==> src/rtl/phase_sequencer_pkg.sv <==
// Shared definitions for the multi-cycle phase sequencer: state codes, phase
// indices used by the register/ALU control blocks, and decode helpers.
package phase_sequencer_pkg;

    typedef enum logic [2:0] {
        ST_IDLE   = 3'd0,
        ST_P1     = 3'd1,
        ST_P2     = 3'd2,
        ST_P3     = 3'd3,
        ST_P4     = 3'd4,
        ST_P5     = 3'd5,
        ST_HALTED = 3'd6
    } state_t;

    localparam int NUM_PHASES      = 5;
    localparam int PHASE_FETCH     = 0;
    localparam int PHASE_DECODE    = 1;
    localparam int PHASE_EXECUTE   = 2;
    localparam int PHASE_MEMORY    = 3;
    localparam int PHASE_WRITEBACK = 4;

    // One-hot phase enable vector for a state; IDLE/HALTED give all zeros.
    function automatic logic [NUM_PHASES-1:0] phase_onehot(input state_t s);
        logic [NUM_PHASES-1:0] v;
        v = '0;
        case (s)
            ST_P1:   v[PHASE_FETCH]     = 1'b1;
            ST_P2:   v[PHASE_DECODE]    = 1'b1;
            ST_P3:   v[PHASE_EXECUTE]   = 1'b1;
            ST_P4:   v[PHASE_MEMORY]    = 1'b1;
            ST_P5:   v[PHASE_WRITEBACK] = 1'b1;
            default: v = '0;
        endcase
        return v;
    endfunction

    function automatic logic is_running(input state_t s);
        return (s inside {ST_P1, ST_P2, ST_P3, ST_P4, ST_P5});
    endfunction

endpackage

==> src/rtl/phase_sequencer_if.sv <==
// Control/status bundle between the sequencer and the datapath decode logic.
// The master side is the sequencer itself; the slave side is whoever drives its inputs.
interface phase_sequencer_if #(
    parameter int CNT_WIDTH = 16
);
    logic                 start;
    logic                 halt_req;
    logic                 skip_mem;
    logic                 mem_wait;
    logic                 p1;
    logic                 p2;
    logic                 p3;
    logic                 p4;
    logic                 p5;
    logic                 running;
    logic                 halted;
    logic                 bus_error;
    logic [CNT_WIDTH-1:0] retired;

    modport master (
        input  start, halt_req, skip_mem, mem_wait,
        output p1, p2, p3, p4, p5, running, halted, bus_error, retired
    );

    modport slave (
        output start, halt_req, skip_mem, mem_wait,
        input  p1, p2, p3, p4, p5, running, halted, bus_error, retired
    );

endinterface

==> src/rtl/phase_sequencer_mem_wait_timer.sv <==
// Counts consecutive memory-wait stall cycles and flags a timeout on the stall
// that arrives after WAIT_LIMIT stalls have already been absorbed.
module mem_wait_timer #(
    parameter int WAIT_LIMIT = 8
) (
    input  logic clock,
    input  logic reset,
    input  logic clear,
    input  logic inc,
    output logic timeout
);

    localparam int CW = $clog2(WAIT_LIMIT + 1);

    logic [CW-1:0] count;

    assign timeout = inc && (count == CW'(WAIT_LIMIT));

    always_ff @(posedge clock) begin
        if (!reset) begin
            count <= '0;
        end else if (clear || timeout) begin
            count <= '0;
        end else if (inc) begin
            count <= count + CW'(1);
        end
    end

endmodule

==> src/rtl/phase_sequencer.sv <==
// Multi-cycle control sequencer: walks fetch/decode/execute/memory/write-back
// phases, handles start/halt, memory stalls with timeout, and retires instructions.
module phase_sequencer
    import phase_sequencer_pkg::*;
#(
    parameter int CNT_WIDTH  = 16,
    parameter int WAIT_LIMIT = 8
) (
    input  logic                clock,
    input  logic                reset,
    phase_sequencer_if.master   bus
);

    state_t                 state_q;
    state_t                 state_d;
    logic [NUM_PHASES-1:0]  phase_q;
    logic                   running_q;
    logic                   halted_q;
    logic                   bus_error_q;
    logic [CNT_WIDTH-1:0]   retired_q;
    logic                   stall;
    logic                   timeout;

    assign stall = (state_q == ST_P4) && bus.mem_wait;

    mem_wait_timer #(
        .WAIT_LIMIT (WAIT_LIMIT)
    ) u_timer (
        .clock   (clock),
        .reset   (reset),
        .clear   (!stall),
        .inc     (stall),
        .timeout (timeout)
    );

    always_comb begin
        state_d = state_q;
        case (state_q)
            ST_IDLE:   if (bus.start) state_d = ST_P1;
            ST_P1:     state_d = ST_P2;
            ST_P2:     state_d = ST_P3;
            ST_P3:     state_d = bus.skip_mem ? ST_P5 : ST_P4;
            ST_P4: begin
                if (!bus.mem_wait) begin
                    state_d = ST_P5;
                end else if (timeout) begin
                    state_d = ST_HALTED;
                end
            end
            ST_P5:     state_d = bus.halt_req ? ST_HALTED : ST_P1;
            ST_HALTED: if (bus.start) state_d = ST_P1;
            default:   state_d = ST_IDLE;
        endcase
    end

    // Status outputs are registered from the next state so they line up with state_q.
    always_ff @(posedge clock) begin
        if (!reset) begin
            state_q     <= ST_IDLE;
            phase_q     <= '0;
            running_q   <= 1'b0;
            halted_q    <= 1'b0;
            bus_error_q <= 1'b0;
            retired_q   <= '0;
        end else begin
            state_q   <= state_d;
            phase_q   <= phase_onehot(state_d);
            running_q <= is_running(state_d);
            halted_q  <= (state_d == ST_HALTED);
            if (timeout) begin
                bus_error_q <= 1'b1;
            end else if ((state_q == ST_HALTED) && bus.start) begin
                bus_error_q <= 1'b0;
            end
            if (state_q == ST_P5) begin
                retired_q <= retired_q + CNT_WIDTH'(1);
            end
        end
    end

    assign bus.p1        = phase_q[PHASE_FETCH];
    assign bus.p2        = phase_q[PHASE_DECODE];
    assign bus.p3        = phase_q[PHASE_EXECUTE];
    assign bus.p4        = phase_q[PHASE_MEMORY];
    assign bus.p5        = phase_q[PHASE_WRITEBACK];
    assign bus.running   = running_q;
    assign bus.halted    = halted_q;
    assign bus.bus_error = bus_error_q;
    assign bus.retired   = retired_q;

endmodule
==> src/flat_wrapper.sv <==
// flat-port wrapper written by rule: the top's interface ports become plain ports
module phase_sequencer_flat import phase_sequencer_pkg::*;
#(
    parameter int CNT_WIDTH  = 16,
    parameter int WAIT_LIMIT = 8
)
  (clock, reset, bus_start, bus_halt_req, bus_skip_mem, bus_mem_wait, bus_p1, bus_p2, bus_p3, bus_p4, bus_p5, bus_running, bus_halted, bus_bus_error, bus_retired);
  phase_sequencer_if #(.CNT_WIDTH(CNT_WIDTH)) bus_i ();
  input  logic clock;
  input  logic reset;
  input wire logic [$bits(bus_i.start)-1:0] bus_start;
  input wire logic [$bits(bus_i.halt_req)-1:0] bus_halt_req;
  input wire logic [$bits(bus_i.skip_mem)-1:0] bus_skip_mem;
  input wire logic [$bits(bus_i.mem_wait)-1:0] bus_mem_wait;
  output wire logic [$bits(bus_i.p1)-1:0] bus_p1;
  output wire logic [$bits(bus_i.p2)-1:0] bus_p2;
  output wire logic [$bits(bus_i.p3)-1:0] bus_p3;
  output wire logic [$bits(bus_i.p4)-1:0] bus_p4;
  output wire logic [$bits(bus_i.p5)-1:0] bus_p5;
  output wire logic [$bits(bus_i.running)-1:0] bus_running;
  output wire logic [$bits(bus_i.halted)-1:0] bus_halted;
  output wire logic [$bits(bus_i.bus_error)-1:0] bus_bus_error;
  output wire logic [$bits(bus_i.retired)-1:0] bus_retired;
  assign bus_i.start = bus_start;
  assign bus_i.halt_req = bus_halt_req;
  assign bus_i.skip_mem = bus_skip_mem;
  assign bus_i.mem_wait = bus_mem_wait;
  assign bus_p1 = bus_i.p1;
  assign bus_p2 = bus_i.p2;
  assign bus_p3 = bus_i.p3;
  assign bus_p4 = bus_i.p4;
  assign bus_p5 = bus_i.p5;
  assign bus_running = bus_i.running;
  assign bus_halted = bus_i.halted;
  assign bus_bus_error = bus_i.bus_error;
  assign bus_retired = bus_i.retired;
  phase_sequencer #(.CNT_WIDTH(CNT_WIDTH), .WAIT_LIMIT(WAIT_LIMIT)) u_core (.clock(clock), .reset(reset), .bus(bus_i));
endmodule
==> config.mk <==
export PLATFORM = asap7
export DESIGN_NAME = phase_sequencer_flat
export DESIGN_NICKNAME = d
export VERILOG_FILES = /design/src/rtl/phase_sequencer_pkg.sv /design/src/rtl/phase_sequencer_if.sv /design/src/rtl/phase_sequencer_mem_wait_timer.sv /design/src/rtl/phase_sequencer.sv /design/src/flat_wrapper.sv
export SDC_FILE = /design/constraint.sdc
export NUM_CORES = 1
export LEC_CHECK = 0
export BUFFER_PORTS_ARGS = -buffer_cell BUFx2_ASAP7_75t_R
export CAP_MARGIN = 10
export CELL_PAD_IN_SITES_DETAIL_PLACEMENT = 0
export CELL_PAD_IN_SITES_GLOBAL_PLACEMENT = 1
export CORE_ASPECT_RATIO = 0.7
export CORE_MARGIN = 1
export CORE_UTILIZATION = 44
export CORNER = TC
export CTS_BUF_LIST = BUFx4_ASAP7_75t_R
export DETAILED_ROUTE_END_ITERATION = 10
export GPL_TIMING_DRIVEN = 0
export PLACE_DENSITY = 0.8
export SKIP_CTS_REPAIR_TIMING = 1
export SLEW_MARGIN = 20
export SYNTH_ARGS = -nofsm -noshare
export SYNTH_HDL_FRONTEND = slang
export SYNTH_SLANG_ARGS = --single-unit
==> constraint.sdc <==
# times in ps, capacitances in fF
create_clock -name clock -period 350 [get_ports clock]
set_clock_uncertainty 10 [all_clocks]
set_input_delay 52.5 -clock clock [delete_from_list [all_inputs] [get_ports clock]]
set_output_delay 52.5 -clock clock [all_outputs]
set_load 0.5 [all_outputs]
==> impl_metrics.env, run 1 <==
export IMPL_run_status="complete, no violations"
export IMPL_arrival_ps=325
export IMPL_nFillCells=246
export IMPL_max_cap_violations=0
export IMPL_rows=20
export IMPL_reg2reg_from="u_core.bus.retired[0]"
export IMPL_synth_top_cell_by_area="DFFHQNx1"
export IMPL_fin_crit_ps=292
export IMPL_gp_congestion=0.524
export IMPL_reg2reg_to="u_core.bus.retired[14]"
export IMPL_ys_seq_area_share_pct=44.3
export IMPL_hold_path_class="input pin to flop"
export IMPL_hp_start="reset"
export IMPL_internal_power_w=0.000179
export IMPL_drtAntennaViolNets=0
export IMPL_max_freq_mhz=3430
export IMPL_synthToLayoutAreaGrowth_pct=19.5
export IMPL_yosys_area_top_type_share_pct=44.3
export IMPL_drtIter0Drc=4
export IMPL_ys_types=24
export IMPL_setup_viol=0
export IMPL_power_switching_w=0.0000694
export IMPL_vias_per_cell=5.82
export IMPL_swShare_pct=27.9
export IMPL_dp_hpwl_um=267
export IMPL_synthTopCellsByCount="DFFHQNx1, INVx1, AND2x2, AND3x1, OR3x1"
export IMPL_crit_path_start_kind="flop"
export IMPL_critPathMaxFanout=10
export IMPL_drt_wirelength_per_cell_um=1.41
export IMPL_initial_core_util_pct=46.6
export IMPL_r2r_cells=6
export IMPL_required_ps=383
export IMPL_drive_above_1_share_pct=35.7
export IMPL_pwr_share_clk_pct=26.0
export IMPL_reg2reg_slack_ps=58
export IMPL_worst_hold_slack_ps=17.1
export IMPL_htree_levels=2
export IMPL_final_setup_tns_ps=0
export IMPL_syn_cell_area_um2=20.4
export IMPL_rsz0062_at_grt="false"
export IMPL_port_buffers=29
export IMPL_comb_power_share_pct=24.2
export IMPL_report_final_slew_viol_count=0
export IMPL_maxSlewHeadroom_pct=85.4
export IMPL_drc_errors=0
export IMPL_numCtsBuffers=5
export IMPL_ios=30
export IMPL_synth_area_leaders="DFFHQNx1, INVx1, AND2x2"
export IMPL_syn_nets=168
export IMPL_fp_dieArea_um2=78.0
export IMPL_drtPass1Iterations=4
export IMPL_clock_latency_ps=54
export IMPL_clockBufferDepth=2
export IMPL_synthCells=162
export IMPL_finalCritPeriodShare_pct=83.4
export IMPL_nets=204
export IMPL_tightest_slew_ps=46.8
export IMPL_crit_type="flop to flop"
export IMPL_clock_root_buffer="BUFx4"
export IMPL_fp_dieH_um=7.70
export IMPL_clk_pin_slew_ps=21
export IMPL_place_ws_ps=55.9
export IMPL_whs_endpoint="u_core.state_q[2]"
export IMPL_first_global_vias=1347
export IMPL_coreArea_um2=43.7
export IMPL_ys_async_sr_fraction_pct=0
export IMPL_grt_max_degree=11
export IMPL_endpoint_kind="flop"
export IMPL_yosys_warnings=1
export IMPL_holdPathStages=2
export IMPL_pwr_share_seq_pct=49.8
export IMPL_syn_area_per_cell_um2=0.126
export IMPL_vias=1391
export IMPL_p_leak_nw=23.8
export IMPL_synthFlopType="DFFHQNx1"
export IMPL_antennaDiodeCount=0
export IMPL_layout_setup_ws_ps=58.3
export IMPL_grtUsageTotal_pct=5.80
export IMPL_drt_total_wl_um=337
export IMPL_power_per_cell_area_nw_per_um2=10200
export IMPL_fp_dieW_um=10.1
export IMPL_grt_overflow_total=0
export IMPL_hold_viol=0
export IMPL_cts_tree="done"
export IMPL_clock_sinks=31
export IMPL_utilization_pct=55.7
export IMPL_vdd_drop_max_mv=3.29
export IMPL_synth_seq_cells=31
export IMPL_grt_pass1_wl_um=577
sequential cells by signal, indices dropped and copies added, names as in the netlist:
register,flops
u_core.bus.bus_error,1
u_core.bus.halted,1
u_core.bus.retired,16
u_core.bus.running,1
u_core.phase_q,5
u_core.state_q,3
u_core.u_timer.count,4
power by group through the flow:
stage                     logic [W]  clock network (W)  registers [W]
after global routing      0.0000632          0.0000686       0.000124
after global placement    0.0000597                  0       0.000128
after CTS                 0.0000602          0.0000652       0.000124
after detailed placement  0.0000600                  0       0.000128
final                     0.0000601          0.0000645       0.000124
after floorplan           0.0000489                  0       0.000128
how the worst max path moves through the flow:
stage | slack, ps | from | to
after global routing | 50 | u_core.bus.retired[0] | u_core.bus.retired[14]
after CTS | 59 | u_core.bus.retired[0] | u_core.bus.retired[14]
after detailed placement | 56 | u_core.bus.retired[0] | u_core.bus.retired[14]
final | 58 | u_core.bus.retired[0] | u_core.bus.retired[14]
after floorplan | 66 | u_core.bus.retired[0] | u_core.bus.retired[14]
after global placement | 56 | u_core.bus.retired[0] | u_core.bus.retired[14]
logic make-up after synthesis:
family | after synthesis | share of synthesized area (%)
AND/OR/NAND/NOR | 69 | 31.0
buffers and inverters | 39 | 10.0
flip-flops | 31 | 44.3
AO/OA/AOI/OAI | 15 | 8.15
XOR/XNOR | 8 | 6.50
worst max-delay path: stages (launching register included):
cell and delay, ps:
DFFHQNx1 67, OR3x1 36, OR4x1 47, BUFx6f 27, OR5x1 51, NAND2x1 14
AND3x2 29
routing by layer:
| layer | share of wire, % | routed length [µm] | track usage, % |
|---|---|---|---|
| M5 | 4.5 | 15 | 2.13 |
| M7 | 0 | 0 | 0 |
| M4 | 8.0 | 27 | 2.94 |
| M3 | 42 | 142 | 10.0 |
| M6 | 0 | 0 | 0 |
| M2 | 45 | 152 | 13.6 |
final cells by class:
cell class	instances	area (µm²)	share of cell area [%]
Timing Repair Buffer	29	2.11	8.67
Tap cell	40	1.17	4.78
Multi-Input combinational cell	92	9.32	38.2
Clock inverter	3	0.190	0.778
Sequential cell	31	9.04	37.1
Clock buffer	5	0.510	2.09
Buffer	7	0.627	2.57
Inverter	32	1.41	5.80
layout by cell type, fill, tap and decap left out, types with 4 or more instances in the layout:
cell      netlist  final
AND2x2         14     14
INVx1          31     31
OAI21x1         7      7
NAND2x1         7      7
AND3x1         13     13
AND4x1          8      8
OR3x1          13     13
DFFHQNx1       31     31
OR2x2           4      4
BUFx4           0      5
OR4x1           5      5
BUFx2           5     34
stage by stage:
stage,total power [W],area [µm²],cells
CTS,0.000249,24.4,239
floorplan,0.000177,20.4,162
finish,0.000248,24.4,239
global route,0.000256,24.4,239
global placement,0.000188,23.7,231
detailed placement,0.000188,23.7,231
Power figures use the tool's default switching activity.
==> run 2: changes to the inputs <==
CORE_UTILIZATION = 40   (was 44)
PLACE_DENSITY = 0.77   (was 0.8)
clock period = 260 ps   (was 350 ps; I/O delays follow)
==> run 2 against run 1 <==
Compared with the run above:
- the run now ends with negative setup slack unresolved
- fmax is 1.5% higher
- critical path depth is the same
- sequential share of layout area down 0.48 points
- count of clock-buffer cells in the layout grew 1
- register-to-register slack lost 86 ps
- combinational power is 36% higher
- power grew 34%
- non-clock buffer count grew 4
- final cell count up 1.7%
- hold slack lost 11 ps
- largest cell class unchanged
- highest routed layer unchanged
==> impl_metrics.env, run 2 (synthesized netlist as in run 1, its figures left out) <==
export IMPL_required_ps=293
export IMPL_gp_congestion=0.531
export IMPL_clockBufferDepth=2
export IMPL_p_leak_nw=24.6
export IMPL_layout_common_cells="BUFx2, INVx1, DFFHQNx1"
export IMPL_first_global_vias=1303
export IMPL_final_setup_tns_ps=-167
export IMPL_final_common_cell="BUFx2"
export IMPL_grtUsageTotal_pct=5.21
export IMPL_nets=208
export IMPL_report_final_slew_viol_count=0
export IMPL_port_buffers=29
export IMPL_setup_viol=11
export IMPL_drtAntennaViolNets=0
export IMPL_grt_busiest_layer="M2"
export IMPL_crit_type="flop to flop"
export IMPL_max_freq_mhz=3480
export IMPL_run_status="finished, violations left"
export IMPL_tightest_slew_ps=48.6
export IMPL_arrival_ps=321
export IMPL_nFillCells=282
export IMPL_grt_pass1_wl_um=540
export IMPL_drtIter0Drc=23
export IMPL_antennaDiodeCount=0
export IMPL_layout_setup_ws_ps=-27.5
export IMPL_multiInputGateArea_um2=9.32
export IMPL_m3_usage_pct=8.80
export IMPL_utilization_pct=51.4
export IMPL_grt_overflow_total=0
export IMPL_clock_root_buffer="BUFx4"
export IMPL_use_m2_pct=11.8
export IMPL_vdd_drop_max_mv=4.59
export IMPL_critPathMaxFanout=9
export IMPL_ios=30
export IMPL_clk_pin_slew_ps=19
export IMPL_clock_sinks=31
export IMPL_violations="negative setup slack"
export IMPL_dp_hpwl_um=258
export IMPL_fp_dieW_um=10.5
export IMPL_htree_levels=2
export IMPL_max_cap_violations=0
export IMPL_vias_per_cell=5.82
export IMPL_power_per_cell_area_nw_per_um2=13500
export IMPL_vias=1414
export IMPL_m4_usage_pct=2.17
export IMPL_fp_dieH_um=7.98
export IMPL_drc_errors=0
export IMPL_numCtsBuffers=5
export IMPL_worst_hold_slack_ps=5.83
export IMPL_endpoint_kind="flop"
export IMPL_seqCellArea_um2=9.04
export IMPL_hold_path_class="input pin to flop"
export IMPL_drt_wirelength_per_cell_um=1.39
export IMPL_synthToLayoutAreaGrowth_pct=21.1
export IMPL_initial_core_util_pct=42.4
export IMPL_finalCritPeriodShare_pct=111
export IMPL_grt_max_degree=11
export IMPL_largest_reg_flops=16
export IMPL_coreArea_um2=48.1
export IMPL_fin_crit_ps=287
export IMPL_cts_tree="done"
export IMPL_rows=21
export IMPL_fp_dieArea_um2=84.0
export IMPL_maxSlewHeadroom_pct=84.8
export IMPL_hold_viol=0
export IMPL_drive_above_1_share_pct=36.3
export IMPL_rsz0062_at_grt="true"
export IMPL_drtPass1Iterations=3
export IMPL_crit_path_start_kind="flop"
export IMPL_clock_latency_ps=53
export IMPL_drt_total_wl_um=337
## run 2: cell count changes in the layout (fill, tap and decap cells not counted)
cell	previous run	this run
INVx2	3	1
BUFx4	5	6
INVx3	1	0
BUFx3	0	4
## run 2: through the flow
step / cell area (µm²) / cells / total power [W] / worst slack (ps)
after CTS: 24.3 / 239 / 0.000334 / -31.9
after global placement: 23.7 / 233 / 0.000253 / -33.6
after global routing: 24.7 / 243 / 0.000343 / -33.4
after floorplan: 20.4 / 162 / 0.000238 / -23.3
after detailed placement: 23.7 / 233 / 0.000253 / -36.4
final: 24.7 / 243 / 0.000333 / -27.5
## run 2: area by class of cell
| class | count | share of cell area [%] |
|---|---|---|
| clock buffers | 6 | 2.48 |
| well taps | 42 | 4.96 |
| inverters | 32 | 5.73 |
| flip-flops and latches | 31 | 36.6 |
| repair buffers | 33 | 9.98 |
| plain buffers | 7 | 2.54 |
| multi-input cells | 92 | 37.7 |
## run 2: layer usage
layer	share of wire, %	routed length, µm
M2	46	156
M3	40	134
M4	8.3	28
M5	5.3	18
M6	0	0
M7	0	0
## run 2: path summary, 6_finish.rpt
kind	depth (start not counted)	slack, ps	endpoint	start
setup / recovery	6	-27	u_core.bus.retired[14]	u_core.bus.retired[0]
hold / removal	2	6	u_core.phase_q[1]	reset
setup reg to reg	6	-27	u_core.bus.retired[14]	u_core.bus.retired[0]
hold reg to reg	2	59	u_core.bus.bus_error	u_core.bus.bus_error
## run 2: critical path, stage by stage, from the launching register on
cell and delay, ps:
DFFHQNx1 66, OR3x1 35, OR4x1 47, BUFx6f 27
OR5x1 51, NAND2x1 14, AND3x2 29
## run 2: report_power, final
part	switching, W	internal, W	leakage [nW]
Clock	0.0000433	0.0000415	0.716
Combinational	0.0000407	0.0000409	17.0
Sequential	0.00000413	0.000163	6.82
==> run 3: changes to the inputs <==
CORE_UTILIZATION = 48   (was 40)
PLACE_DENSITY = 0.86   (was 0.77)
clock period = 340 ps   (was 260 ps; I/O delays follow)
==> run 3 against run 2 <==
Compared with the run above:
- the run now ends clean
- final area decreased by 1.2%
- core utilization increased by 10 points
- fmax decreased by 1.9%
- power decreased by 21%
- non-clock buffer count decreased by 4
- sequential share of layout area increased by 0.46 points
- wire length unchanged
==> impl_metrics.env, run 3 (synthesized netlist as in run 1, its figures left out) <==
export IMPL_clock_latency_ps=54
export IMPL_hold_path_class="input pin to flop"
export IMPL_reg2reg_from="u_core.bus.retired[0]"
export IMPL_required_ps=373
export IMPL_drt_total_wl_um=337
export IMPL_swShare_pct=26.8
export IMPL_max_freq_mhz=3410
export IMPL_grt_pass1_wl_um=554
export IMPL_place_ws_ps=45.4
export IMPL_drtPass1Iterations=3
export IMPL_endpoint_kind="flop"
export IMPL_ios=30
export IMPL_clock_sinks=31
export IMPL_clock_root_buffer="BUFx4"
export IMPL_nFillCells=219
export IMPL_power_switching_w=0.0000706
export IMPL_arrival_ps=326
export IMPL_critPathMaxFanout=10
export IMPL_initial_core_util_pct=51.5
export IMPL_maxSlewHeadroom_pct=85.5
export IMPL_fin_crit_ps=293
export IMPL_synthToLayoutAreaGrowth_pct=19.6
export IMPL_dp_cells=229
export IMPL_port_buffers=29
export IMPL_final_setup_tns_ps=0
export IMPL_crit_path_start_kind="flop"
export IMPL_internal_power_w=0.000193
export IMPL_layout_common_cells="BUFx2, INVx1, DFFHQNx1"
export IMPL_comb_power_share_pct=23.7
export IMPL_p_leak_nw=23.9
export IMPL_hp_start="reset"
export IMPL_nets=204
export IMPL_report_final_slew_viol_count=0
export IMPL_worst_hold_slack_ps=16.4
export IMPL_pwr_share_clk_pct=27.9
export IMPL_grtUsageTotal_pct=5.87
export IMPL_gp_congestion=0.521
export IMPL_hold_viol=0
export IMPL_numCtsBuffers=5
export IMPL_vdd_drop_max_mv=3.11
export IMPL_htree_levels=2
export IMPL_drtIter0Drc=20
export IMPL_antennaDiodeCount=0
export IMPL_finalPower_w=0.000263
export IMPL_dp_hpwl_um=261
export IMPL_final_cell_count_no_fill=237
export IMPL_drt_wirelength_per_cell_um=1.42
export IMPL_cts_tree="done"
export IMPL_fp_dieArea_um2=73.0
export IMPL_power_per_cell_area_nw_per_um2=10800
export IMPL_first_global_vias=1284
export IMPL_final_common_cell="BUFx2"
export IMPL_largest_reg_flops=16
export IMPL_fp_dieH_um=7.45
export IMPL_layout_setup_ws_ps=46.8
export IMPL_drive_above_1_share_pct=35.7
export IMPL_grt_overflow_total=0
export IMPL_run_status="complete, no violations"
export IMPL_rsz0062_at_grt="false"
export IMPL_fp_dieW_um=9.79
export IMPL_tightest_slew_ps=46.5
export IMPL_clockBufferDepth=2
export IMPL_grt_max_degree=11
export IMPL_setup_viol=0
export IMPL_startpoint="u_core.bus.retired[0]"
export IMPL_crit_type="flop to flop"
export IMPL_seqCellArea_um2=9.04
export IMPL_finalCritPeriodShare_pct=86.2
export IMPL_clk_pin_slew_ps=20
export IMPL_reg2reg_slack_ps=47
export IMPL_drc_errors=0
export IMPL_vias_per_cell=5.95
export IMPL_coreArea_um2=39.6
export IMPL_rows=19
export IMPL_pwr_share_seq_pct=48.4
export IMPL_multiInputGateArea_um2=9.32
export IMPL_max_cap_violations=0
export IMPL_vias=1409
export IMPL_drtAntennaViolNets=0
-- run 3: cell count changes in the layout (fill, tap and decap cells not counted), sizes merged --
cell | before | now
BUF | 46 | 43
INV | 32 | 33
-- run 3: critical path, stage by stage, from the launching register on --
cell,delay [ps]
DFFHQNx1,67
OR3x1,35
OR4x1,47
BUFx6f,27
OR5x1,51
NAND2x1,14
AND3x2,29
-- run 3: worst paths after layout --
check | to | depth (start not counted)
worst min-delay path | u_core.phase_q[1] | 2
worst min register to register | u_core.bus.bus_error | 2
worst max-delay path | u_core.bus.retired[14] | 6
worst max register to register | u_core.bus.retired[14] | 6
-- run 3: power by group through the flow --
stage	clock (W)	sequential, W	combinational, W
final	0.0000734	0.000127	0.0000624
after global routing	0.0000773	0.000128	0.0000658
after CTS	0.0000744	0.000127	0.0000626
after detailed placement	0	0.000132	0.0000624
after global placement	0	0.000132	0.0000614
after floorplan	0	0.000132	0.0000503
-- run 3: per-stage QoR --
| stage | area, µm² | util [%] |
|---|---|---|
| 2_1_floorplan | 20.4 | - |
| 3_3_place_gp | 23.6 | 59.6 |
| 3_5_place_dp | 23.6 | 59.6 |
| 4_1_cts | 24.4 | 61.6 |
| 5_1_grt | 24.4 | 61.6 |
| 6_report | 24.4 | 61.6 |
-- run 3: per-layer routing --
metal,wire [µm],vias to the layer above,share of wire (%),track usage [%]
M4,25,25,7.4,2.52
M5,17,0,5.0,3.07
M7,0,-,0,0
M6,0,0,0,0
M2,159,719,47,14.2
M1,-,591,-,-
M3,135,74,40,9.36
-- run 3: final cells by class --
class	instances	share of cell area [%]
clock buffers	7	2.93
clock inverters	1	0.239
multi-input cells	92	38.2
inverters	32	5.80
well taps	38	4.54
plain buffers	7	2.57
repair buffers	29	8.67
flip-flops and latches	31	37.1
